<file path="src/rtl/tlb_asid_if.sv">
// Shared types and the port bundle between the TLB and its client
// (AGU/fetch stage plus page walker and sfence sequencer).

package tlb_asid_pkg;

  // Leaf PTE as reported by the page walker.
  // pgsize: 2 = 4K, 1 = 2M, 0 (or 3) = 1G.
  typedef struct packed {
    logic [63:0] paddr;
    logic [1:0]  pgsize;
    logic        d;
    logic        u;
    logic        x;
    logic        w;
    logic        r;
  } page_walk_rsp_t;

endpackage

interface tlb_asid_if #(
  parameter int ASID_W = 16
);
  import tlb_asid_pkg::*;

  // Translation context
  logic              active;
  logic [1:0]        priv;
  logic              sum;

  // Lookup request / registered response
  logic              req;
  logic [63:0]       va;
  logic [ASID_W-1:0] asid;
  logic              is_store;
  logic              hit;
  logic              fault;
  logic [63:0]       pa;
  logic              dirty;

  // Refill from the page walker
  logic              replace;
  logic [63:0]       replace_va;
  logic [ASID_W-1:0] replace_asid;
  logic              replace_global;
  page_walk_rsp_t    page_walk_rsp;

  // sfence.vma handshake
  logic              flush_req;
  logic              flush_va_valid;
  logic [63:0]       flush_va;
  logic              flush_asid_valid;
  logic [ASID_W-1:0] flush_asid;
  logic              flush_ack;

  modport master (
    output active, priv, sum,
    output req, va, asid, is_store,
    input  hit, fault, pa, dirty,
    output replace, replace_va, replace_asid, replace_global, page_walk_rsp,
    output flush_req, flush_va_valid, flush_va, flush_asid_valid, flush_asid,
    input  flush_ack
  );

  modport slave (
    input  active, priv, sum,
    input  req, va, asid, is_store,
    output hit, fault, pa, dirty,
    input  replace, replace_va, replace_asid, replace_global, page_walk_rsp,
    input  flush_req, flush_va_valid, flush_va, flush_asid_valid, flush_asid,
    output flush_ack
  );

endinterface

</file>
<file path="src/rtl/tlb_asid.sv">
// Fully-associative Sv39 TLB with ASID-tagged and global entries,
// selective sfence.vma flush, tree-PLRU replacement (invalid-first fill),
// duplicate-free refill and a registered permission-fault check.

module tlb_asid
  import tlb_asid_pkg::*;
#(
  parameter int LG_N   = 3,
  parameter int ASID_W = 16,
  parameter int ISIDE  = 0
) (
  input  logic     clk,
  input  logic     reset,
  tlb_asid_if.slave bus
);

  localparam int N = 1 << LG_N;

  // Entry storage: control (valid) is reset, payload is not
  logic [N-1:0]      ent_vld;
  logic [N-1:0]      ent_g;
  logic [ASID_W-1:0] ent_asid [N];
  logic [26:0]       ent_vpn  [N];
  logic [1:0]        ent_size [N];
  logic [51:0]       ent_ppn  [N];
  logic [N-1:0]      ent_d, ent_u, ent_x, ent_w, ent_r;

  logic [N-2:0]      plru, plru_nxt;

  // Flush request latched for execution in the following cycle
  logic              fl_pend;
  logic              fl_va_vld;
  logic [26:0]       fl_vpn;
  logic              fl_asid_vld;
  logic [ASID_W-1:0] fl_asid;

  // Lookup stage outputs
  logic              hit_p1, fault_p1, dirty_p1;
  logic [63:0]       pa_p1;

  logic [N-1:0]      lk_match, rf_match, fl_kill;
  logic [LG_N-1:0]   lk_idx, rf_idx;
  logic              lk_hit;
  logic              rf_en;
  logic              hit_p0, fault_p0, dirty_p0;
  logic [63:0]       pa_p0;

  // Address bits outside the Sv39 VPN / page offset are not needed here
  logic unused_bits;
  assign unused_bits = ^{bus.replace_va[63:39], bus.replace_va[11:0],
                         bus.flush_va[63:39], bus.flush_va[11:0],
                         bus.page_walk_rsp.paddr[11:0]};

  // VPN compare honouring the entry's page size.
  function automatic logic vtag_eq(input logic [26:0] vpn, input logic [1:0] size,
                                   input logic [26:0] a);
    logic eq;
    case (size)
      2'd2:    eq = (a == vpn);
      2'd1:    eq = (a[26:9] == vpn[26:9]);
      default: eq = (a[26:18] == vpn[26:18]);
    endcase
    return eq;
  endfunction

  // Physical address: PPN bits above the page offset, VA bits inside it.
  function automatic logic [63:0] merge_pa(input logic [51:0] ppn, input logic [1:0] size,
                                           input logic [29:0] off);
    logic [63:0] p;
    case (size)
      2'd2:    p = {ppn, off[11:0]};
      2'd1:    p = {ppn[51:9], off[20:0]};
      default: p = {ppn[51:18], off[29:0]};
    endcase
    return p;
  endfunction

  // Permission violation for a hit entry.
  function automatic logic perm_fault(input logic [1:0] prv, input logic sm,
                                      input logic fetch, input logic store,
                                      input logic d, input logic u, input logic x,
                                      input logic w, input logic r);
    logic f;
    if (fetch)      f = ~x;
    else if (store) f = ~(w & d);
    else            f = ~r;
    if (prv == 2'd0 && !u) f = 1'b1;
    if (prv == 2'd1 && u && (fetch || !sm)) f = 1'b1;
    return f;
  endfunction

  // Lowest set bit index (lowest index wins on multiple matches).
  function automatic logic [LG_N-1:0] first_set(input logic [N-1:0] v);
    logic [LG_N-1:0] r;
    r = '0;
    for (int i = N - 1; i >= 0; i--)
      if (v[i]) r = LG_N'(i);
    return r;
  endfunction

  // Tree PLRU: node k lives in bit k-1; each bit points toward the colder half.
  function automatic logic [N-2:0] plru_touch(input logic [N-2:0] bits,
                                              input logic [LG_N-1:0] idx);
    logic [N-2:0] b;
    int node;
    b = bits;
    node = 1;
    for (int lvl = LG_N - 1; lvl >= 0; lvl--) begin
      b[node-1] = ~idx[lvl];
      node = 2 * node + int'(idx[lvl]);
    end
    return b;
  endfunction

  function automatic logic [LG_N-1:0] plru_victim(input logic [N-2:0] bits);
    int node;
    node = 1;
    for (int lvl = 0; lvl < LG_N; lvl++)
      node = 2 * node + int'(bits[node-1]);
    return LG_N'(node - N);
  endfunction

  // Per-entry match vectors for lookup, refill dedup and flush selection
  always_comb begin
    lk_match = '0;
    rf_match = '0;
    fl_kill  = '0;
    for (int i = 0; i < N; i++) begin
      lk_match[i] = ent_vld[i] & (ent_g[i] | (ent_asid[i] == bus.asid)) &
                    vtag_eq(ent_vpn[i], ent_size[i], bus.va[38:12]);
      rf_match[i] = ent_vld[i] & (ent_g[i] | (ent_asid[i] == bus.replace_asid)) &
                    vtag_eq(ent_vpn[i], ent_size[i], bus.replace_va[38:12]);
      fl_kill[i]  = ent_vld[i] &
                    (~fl_va_vld | vtag_eq(ent_vpn[i], ent_size[i], fl_vpn)) &
                    (~fl_asid_vld | (~ent_g[i] & (ent_asid[i] == fl_asid)));
    end
  end

  // Refill target selection and acceptance (dropped while a flush is in flight)
  always_comb begin
    rf_en = bus.replace & ~bus.flush_req & ~fl_pend;
    if (|rf_match)      rf_idx = first_set(rf_match);
    else if (~&ent_vld) rf_idx = first_set(~ent_vld);
    else                rf_idx = plru_victim(plru);
  end

  // Lookup result computed ahead of the output register
  always_comb begin
    lk_idx   = first_set(lk_match);
    lk_hit   = bus.active & bus.req & (|lk_match);
    hit_p0   = ~bus.active | lk_hit;
    pa_p0    = '0;
    fault_p0 = 1'b0;
    dirty_p0 = 1'b0;
    if (!bus.active) begin
      pa_p0 = bus.va;
    end else if (lk_hit) begin
      pa_p0    = merge_pa(ent_ppn[lk_idx], ent_size[lk_idx], bus.va[29:0]);
      dirty_p0 = ent_d[lk_idx];
      fault_p0 = perm_fault(bus.priv, bus.sum, ISIDE != 0,
                            (ISIDE == 0) & bus.is_store,
                            ent_d[lk_idx], ent_u[lk_idx], ent_x[lk_idx],
                            ent_w[lk_idx], ent_r[lk_idx]);
    end
  end

  // PLRU next state: lookup touch first, refill touch applied on top
  always_comb begin
    plru_nxt = plru;
    if (lk_hit) plru_nxt = plru_touch(plru_nxt, lk_idx);
    if (rf_en)  plru_nxt = plru_touch(plru_nxt, rf_idx);
  end

  // ---- stage p1: registered lookup response ----
  always_ff @(posedge clk) begin
    if (reset) begin
      hit_p1   <= 1'b0;
      fault_p1 <= 1'b0;
      pa_p1    <= '0;
      dirty_p1 <= 1'b0;
    end else begin
      hit_p1   <= hit_p0;
      fault_p1 <= fault_p0;
      pa_p1    <= pa_p0;
      dirty_p1 <= dirty_p0;
    end
  end

  // Valid bits: flush invalidation, else refill install
  always_ff @(posedge clk) begin
    if (reset)        ent_vld <= '0;
    else if (fl_pend) ent_vld <= ent_vld & ~fl_kill;
    else if (rf_en)   ent_vld[rf_idx] <= 1'b1;
  end

  // Entry payload write on accepted refill
  always_ff @(posedge clk) begin
    if (rf_en) begin
      ent_g[rf_idx]    <= bus.replace_global;
      ent_asid[rf_idx] <= bus.replace_asid;
      ent_vpn[rf_idx]  <= bus.replace_va[38:12];
      ent_size[rf_idx] <= bus.page_walk_rsp.pgsize;
      ent_ppn[rf_idx]  <= bus.page_walk_rsp.paddr[63:12];
      ent_d[rf_idx]    <= bus.page_walk_rsp.d;
      ent_u[rf_idx]    <= bus.page_walk_rsp.u;
      ent_x[rf_idx]    <= bus.page_walk_rsp.x;
      ent_w[rf_idx]    <= bus.page_walk_rsp.w;
      ent_r[rf_idx]    <= bus.page_walk_rsp.r;
    end
  end

  // PLRU state register
  always_ff @(posedge clk) begin
    if (reset) plru <= '0;
    else       plru <= plru_nxt;
  end

  // Flush pending flag; a request arriving while pending is merged into it
  always_ff @(posedge clk) begin
    if (reset)              fl_pend <= 1'b0;
    else if (fl_pend)       fl_pend <= 1'b0;
    else if (bus.flush_req) fl_pend <= 1'b1;
  end

  // Flush operands captured with the request that arms the flush
  always_ff @(posedge clk) begin
    if (bus.flush_req && !fl_pend) begin
      fl_va_vld   <= bus.flush_va_valid;
      fl_vpn      <= bus.flush_va[38:12];
      fl_asid_vld <= bus.flush_asid_valid;
      fl_asid     <= bus.flush_asid;
    end
  end

  assign bus.hit       = hit_p1;
  assign bus.fault     = fault_p1;
  assign bus.pa        = pa_p1;
  assign bus.dirty     = dirty_p1;
  // Ack coincides with the invalidation cycle; a reset in that cycle abandons it
  assign bus.flush_ack = fl_pend & ~reset;

endmodule

</file>
<file path="src/flat_wrapper.sv">
// flat-port wrapper written by rule: the top's interface ports become plain ports
module tlb_asid_flat import tlb_asid_pkg::*;
#(
  parameter int LG_N   = 3,
  parameter int ASID_W = 16,
  parameter int ISIDE  = 0
)
  (clk, reset, bus_active, bus_priv, bus_sum, bus_req, bus_va, bus_asid, bus_is_store, bus_hit, bus_fault, bus_pa, bus_dirty, bus_replace, bus_replace_va, bus_replace_asid, bus_replace_global, bus_page_walk_rsp, bus_flush_req, bus_flush_va_valid, bus_flush_va, bus_flush_asid_valid, bus_flush_asid, bus_flush_ack);
  tlb_asid_if #(.ASID_W(ASID_W)) bus_i ();
  input  logic clk;
  input  logic reset;
  input wire logic [$bits(bus_i.active)-1:0] bus_active;
  input wire logic [$bits(bus_i.priv)-1:0] bus_priv;
  input wire logic [$bits(bus_i.sum)-1:0] bus_sum;
  input wire logic [$bits(bus_i.req)-1:0] bus_req;
  input wire logic [$bits(bus_i.va)-1:0] bus_va;
  input wire logic [$bits(bus_i.asid)-1:0] bus_asid;
  input wire logic [$bits(bus_i.is_store)-1:0] bus_is_store;
  output wire logic [$bits(bus_i.hit)-1:0] bus_hit;
  output wire logic [$bits(bus_i.fault)-1:0] bus_fault;
  output wire logic [$bits(bus_i.pa)-1:0] bus_pa;
  output wire logic [$bits(bus_i.dirty)-1:0] bus_dirty;
  input wire logic [$bits(bus_i.replace)-1:0] bus_replace;
  input wire logic [$bits(bus_i.replace_va)-1:0] bus_replace_va;
  input wire logic [$bits(bus_i.replace_asid)-1:0] bus_replace_asid;
  input wire logic [$bits(bus_i.replace_global)-1:0] bus_replace_global;
  input wire logic [$bits(bus_i.page_walk_rsp)-1:0] bus_page_walk_rsp;
  input wire logic [$bits(bus_i.flush_req)-1:0] bus_flush_req;
  input wire logic [$bits(bus_i.flush_va_valid)-1:0] bus_flush_va_valid;
  input wire logic [$bits(bus_i.flush_va)-1:0] bus_flush_va;
  input wire logic [$bits(bus_i.flush_asid_valid)-1:0] bus_flush_asid_valid;
  input wire logic [$bits(bus_i.flush_asid)-1:0] bus_flush_asid;
  output wire logic [$bits(bus_i.flush_ack)-1:0] bus_flush_ack;
  assign bus_i.active = bus_active;
  assign bus_i.priv = bus_priv;
  assign bus_i.sum = bus_sum;
  assign bus_i.req = bus_req;
  assign bus_i.va = bus_va;
  assign bus_i.asid = bus_asid;
  assign bus_i.is_store = bus_is_store;
  assign bus_hit = bus_i.hit;
  assign bus_fault = bus_i.fault;
  assign bus_pa = bus_i.pa;
  assign bus_dirty = bus_i.dirty;
  assign bus_i.replace = bus_replace;
  assign bus_i.replace_va = bus_replace_va;
  assign bus_i.replace_asid = bus_replace_asid;
  assign bus_i.replace_global = bus_replace_global;
  assign bus_i.page_walk_rsp = bus_page_walk_rsp;
  assign bus_i.flush_req = bus_flush_req;
  assign bus_i.flush_va_valid = bus_flush_va_valid;
  assign bus_i.flush_va = bus_flush_va;
  assign bus_i.flush_asid_valid = bus_flush_asid_valid;
  assign bus_i.flush_asid = bus_flush_asid;
  assign bus_flush_ack = bus_i.flush_ack;
  tlb_asid #(.LG_N(LG_N), .ASID_W(ASID_W), .ISIDE(ISIDE)) u_core (.clk(clk), .reset(reset), .bus(bus_i));
endmodule
</file>
<file path="config.mk">
export PLATFORM = ihp-sg13g2
export DESIGN_NAME = tlb_asid_flat
export DESIGN_NICKNAME = d
export VERILOG_FILES = /design/src/rtl/tlb_asid_if.sv /design/src/rtl/tlb_asid.sv /design/src/flat_wrapper.sv
export SDC_FILE = /design/constraint.sdc
export NUM_CORES = 2
export LEC_CHECK = 0
export BUFFER_PORTS_ARGS = -buffer_cell sg13g2_buf_2
export CORE_ASPECT_RATIO = 1.4
export CORE_UTILIZATION = 55
export DETAILED_ROUTE_END_ITERATION = 12
export GPL_TIMING_DRIVEN = 0
export HOLD_SLACK_MARGIN = 0.06
export PLACE_DENSITY = 0.79
export SLEW_MARGIN = 20
export SYNTH_ARGS = -nofsm -noshare
export SYNTH_HDL_FRONTEND = slang
export SYNTH_SLANG_ARGS = --single-unit
export TNS_END_PERCENT = 50
</file>
<file path="constraint.sdc">
create_clock -name clk -period 2.1 [get_ports clk]
set_input_delay 0 -clock clk [delete_from_list [all_inputs] [get_ports clk]]
set_output_delay 0 -clock clk [all_outputs]
set_load 0.05 [all_outputs]
</file>
=== Word level (Yosys, flattened, before mapping) ===
Memory sizes are Yosys's and may differ from the RTL's.
Cells that the tools add are included.
Widths: inputs -> output; s select.

* Bits in registers: 168
* Memory bits (writable): 776
* Input port bits: 324
* Output and inout port bits: 68
* Word-level logic and storage cells: 401
* Memories kept: 4

* $add $sub $neg: 14
* $lt $le $gt $ge: 13
* Equal/unequal tests: 115
* Multiplexer cells: 96
* Bitwise logic cells: 122
* Reduce and logical (&&, ||, !) cells: 20

{| class="wikitable"
|+ Memories
! memory !! depth !! width !! read ports !! clocked after memory_dff !! write ports !! RTL line !! source
|-
| u_core.ent_ppn || 8 || 52 || 1 || 0 || 1 || tlb_asid.sv:25 || <nowiki>logic [51:0] ent_ppn [N];</nowiki>
|-
| u_core.ent_vpn || 8 || 27 || 8 || 0 || 1 || tlb_asid.sv:23 || <nowiki>logic [26:0] ent_vpn [N];</nowiki>
|-
| u_core.ent_asid || 8 || 16 || 8 || 0 || 1 || tlb_asid.sv:22 || <nowiki>logic [ASID_W-1:0] ent_asid [N];</nowiki>
|-
| u_core.ent_size || 8 || 2 || 9 || 0 || 1 || tlb_asid.sv:24 || <nowiki>logic [1:0] ent_size [N];</nowiki>
|}

{| class="wikitable"
|+ Operators with widths
! cell !! count
|-
| $eq 27x27->1 || 24
|-
| $eq 18x18->1 || 24
|-
| $eq 16x16->1 || 24
|-
| $eq 9x9->1 || 24
|-
| $lt 32x5->1 const B || 6
|-
| $sub 32x2->32 const B || 6
|-
| $ge 32x1->1 const B || 4
|-
| $mux 64 || 2
|-
| $mux 3 || 26
|-
| $add 32x2->32 || 2
|-
| $and 1x1->1 || 62
|-
| $pmux 30 s2 || 1
|-
| $pmux 1 s2 || 24
|-
| $bwmux 8 || 5
|-
| $or 1x1->1 || 33
|-
| $bwmux 7 || 4
|-
| $not 1->1 || 23
|-
| $eq 2x1->1 const B || 10
|-
| $mux 1 || 19
|-
| $bmux 1 s3 || 6
|-
| $eq 2x2->1 const B || 9
|-
| $mux 8 || 2
|-
| $not 8->8 || 2
|-
| $reduce_or 8->1 || 2
|-
| 17 further kinds || 36
|}

=== Longest topological paths before layout ===
An unclocked memory read counts as a cell.

* Word-level depth: 25
* Gate-level depth with buffers: 19
* Gate-level depth less buffers: 12

=== Least setup slack after synthesis ===
No wires, ideal clock.

* Kind: register to register
* From: memory u_core.ent_vpn[6][9]
* To: register u_core.pa_p1[14], in the netlist u_core.bus.pa[14]
* Arrival: 2,066 ps
* Data required time: 1,978 ps
* Setup slack: -87 ps
* Stages on the path, launching flop included: 19
* Path buffers: 6
* Path through: dfrbpq_1 > buf_2 > xor2_1 > nor4_2 > nand4_1 > a221oi_1 > nand2_1 > nand3_1 > a221oi_1 > buf_2 > o21ai_1 > buf_4 > mux2_1 > buf_4 > or4_1 > buf_8 > a21oi_2 > buf_8 > o21ai_1

{| class="wikitable"
|+ RTL lines
! item !! RTL line !! source
|-
| from (decl) || tlb_asid.sv:23 ||
|-
| to (signal assigned) || tlb_asid.sv:184 || <nowiki>pa_p1 <= pa_p0;</nowiki>
|-
| to (decl) || tlb_asid.sv:39 || <nowiki>logic [63:0] pa_p1;</nowiki>
|}

==> results.toml <==
[run_status]
status = "complete, but fails checks"
violations = "fanout limit, setup timing"

[grt]
grt_pass1_wl_mm = 396.7
gr-total-overflow = 0
grt.total_usage = 0.1746
grt_max_degree = 17
antenna_found_initial = 0
first_global_vias = 43300

[route]
vias_per_cell = 6.819
wl_per_cell_um = 44.77
drt_iter0_markers = 5165
wl_metal4_mm = 49.57
wl_metal2_mm = 140.6
wirelength_mm = 310.4
postRouteAntennaNets = 0
drc = 0
wl_metal3_mm = 118.1
top_layer = "Metal5"
dr.pass1.iters = 5
vias = 47280

[critical_path]
crit_path_max_fanout = 8
crit_type = "reg -> reg"
end_kind = "flip-flop"
worstPathRequired_ns = 2.38
worstSetupStartpointType = "flip-flop"
worstPathArrival_ns = 3.38

[timing]
worstMarginPinSlew_ns = 0.7041
rsz0062_at_grt = "true"
max_freq_ghz = 0.3226
worst_slack_ns = -0.9995
relSlewSlack = 0.7192
finalSetupTns_ns = -636.96
hold_viol = 0
final_max_slew_viol_count = 0
setup_viol = 904
fanout_violations = 1
period_needed_ns = 3.100
period_share = 1.476
fin_skew_ns = 0.03165

[die]
start_util = 0.5532
ios = 392
core_um2 = 175900
die_w_um = 390.5
rows = 131
die_h_um = 532.7
taps = 0
die_area_um2 = 208000

[place]
placed_area_um2 = 107800
post-dp-hpwl_mm = 205.2
port_buffers = 167
place_congestion = 0.5535

[cts]
cts_buffers = 167
clk_latency_ns = 0.43
path_clk_slew_ns = 0.03
cts_tree = "built"
cts-root-buf = "buf_16"
htree_levels = 5
cts_buffer_depth = 4
clock-sinks = 944

[flow_run]
cap_violations = 0

[final_layout]
fill_cells = 6275
final_nets = 7249
mostFrequentLayoutCells = "tiehi (944), dfrbpq_1 (883), mux2_1 (878)"
postLayoutCellArea_um2 = 130900
antennaDiodeCount = 0
final_common_cell = "tiehi"
area_delta_synth_final_pct = 34.55
drive_gt1_frac = 0.1675

[synthesis]
postSynthCellCount = 4861
ys_seq_area_frac = 0.4753
synth_area_leaders = "dfrbpq_1 (48%), mux2_1 (16%), xor2_1 (13%)"
syn_area_um2 = 97310
syn_area_per_cell_um2 = 20.02
synth-seq-cells = 944
yosys_warnings = 1
post_synth_num_cell_types = 37
synth_top_cell_by_area = "dfrbpq_1"
synth_top_area_share = 0.4753
dominantRegCellSynth = "dfrbpq_1"

[power]
leakage_nw = 4194
peakVddDrop_v = 0.01133
power_density_nw_per_um2 = 391.4

[hold_path]
hold_class = "in -> reg"
[per-stage QoR]
stage	cells	power, mW	hold WS (ns)	setup slack (ns)	utilization
after floorplan	5804	30.36	0.08654	-0.03399	-
after global placement	5971	31.53	0.1507	-1.134	0.6008
after detailed placement	6262	31.89	0.1511	-1.990	0.6128
after CTS	6797	50.27	0.06045	-0.8273	0.7167
after global routing	6933	52.11	0.06296	-1.138	0.7444
final	6933	51.25	0.1516	-0.9995	0.7444
[routing by layer]
layer / track usage / up-vias
Metal1: - / 20490
Metal2: 0.4171 / 22520
Metal3: 0.2481 / 4078
Metal4: 0.05427 / 197
Metal5: 0.001550 / -
[worst max-delay path, stage by stage (launching register included)]
cell and delay (ns):
dfrbpq_2 0.19, xor2_1 0.12, nor4_2 0.17, nand4_1 0.41, a221oi_1 0.25, buf_2 0.15, a22oi_1 0.07, buf_2 0.13
and2_2 0.13, nor2b_2 0.14, buf_16 0.10, buf_16 0.09, a221oi_1 0.24, nand3_1 0.18, o21ai_1 0.19, mux2_2 0.28
a21oi_2 0.11
[cells in the mapped netlist (2+ instances only)]
| master | instances |
|---|---|
| a21o_1 | 42 |
| a21oi_1 | 33 |
| a21oi_2 | 3 |
| a221oi_1 | 116 |
| a22oi_1 | 134 |
| and2_1 | 35 |
| and4_1 | 4 |
| buf_1 | 448 |
| buf_2 | 177 |
| buf_4 | 126 |
| buf_8 | 54 |
| dfrbpq_1 | 944 |
| inv_1 | 99 |
| mux2_1 | 884 |
| nand2_1 | 127 |
| nand2b_1 | 10 |
| nand2b_2 | 2 |
| nand3_1 | 66 |
| nand3b_1 | 13 |
| nand4_1 | 128 |
| nor2_1 | 26 |
| nor2b_1 | 24 |
| nor2b_2 | 3 |
| nor3_1 | 56 |
| nor4_1 | 177 |
| nor4_2 | 8 |
| o21ai_1 | 64 |
| or2_1 | 9 |
| or3_1 | 9 |
| or4_1 | 2 |
| xnor2_1 | 188 |
| xor2_1 | 845 |
[state kept, by name, indices dropped and copies added (netlist names), 8 cells and up]
signal / count
u_core.fl_vpn: 27
u_core.ent_ppn: 416
u_core.ent_u: 8
u_core.fl_asid: 16
u_core.ent_w: 8
u_core.ent_vpn: 216
u_core.ent_vld: 8
u_core.ent_d: 8
u_core.ent_g: 8
u_core.ent_size: 16
u_core.bus.pa: 64
u_core.ent_asid: 128
u_core.ent_r: 8
[what timing repair did]
action	4_1_cts	5_1_grt
endpoints found under the hold margin	659	17
hold buffers	251	12
setup buffers	165	174
gates resized for setup	623	382
pin swaps	140	137
setup endpoints to repair	905	906
gates cloned	0	0
[power breakdown]
part | internal [mW] | switching (mW)
clock | 12.3 | 6.21
sequential | 26.0 | 0.422
combinational | 2.84 | 3.47
total | 41.1 | 10.1
[final cells by class]
class	count	area, µm²	share of cell area
clock buffer	177	8029	0.06132
timing repair buffer	1043	16750	0.1280
inverter	99	540.7	0.004130
buffer	714	9357	0.07147
multi-input combinational	3012	43040	0.3287
tie	944	6851	0.05233
sequential	944	46360	0.3541
[cell families (layout without fill, tap and decap cells)]
group / count (synthesis) / count (layout) / share of synthesized area
multiplexers: 885 / 885 / 0.1652
other: 1 / 944 / 0.00007459
AO/OA/AOI/OAI: 392 / 392 / 0.04722
flip-flops: 944 / 944 / 0.4753
AND/OR/NAND/NOR: 702 / 702 / 0.07078
buffers and inverters: 904 / 2033 / 0.08734
XOR/XNOR: 1033 / 1033 / 0.1541
[final timing paths]
check                           cells after the start  slack (ns)                    to             startpoint
worst max-delay path                               16        -1.0      u_core.bus.fault  u_core.ent_asid[2][4]
worst min-delay path                                3        0.15      u_core.fl_vpn[6]       bus_flush_va[18]
worst max register to register                     16        -1.0      u_core.bus.fault  u_core.ent_asid[2][4]
worst min register to register                      1        0.31  u_core.ent_ppn[0][9]   u_core.ent_ppn[0][9]
(Power assumes the default switching activity.)
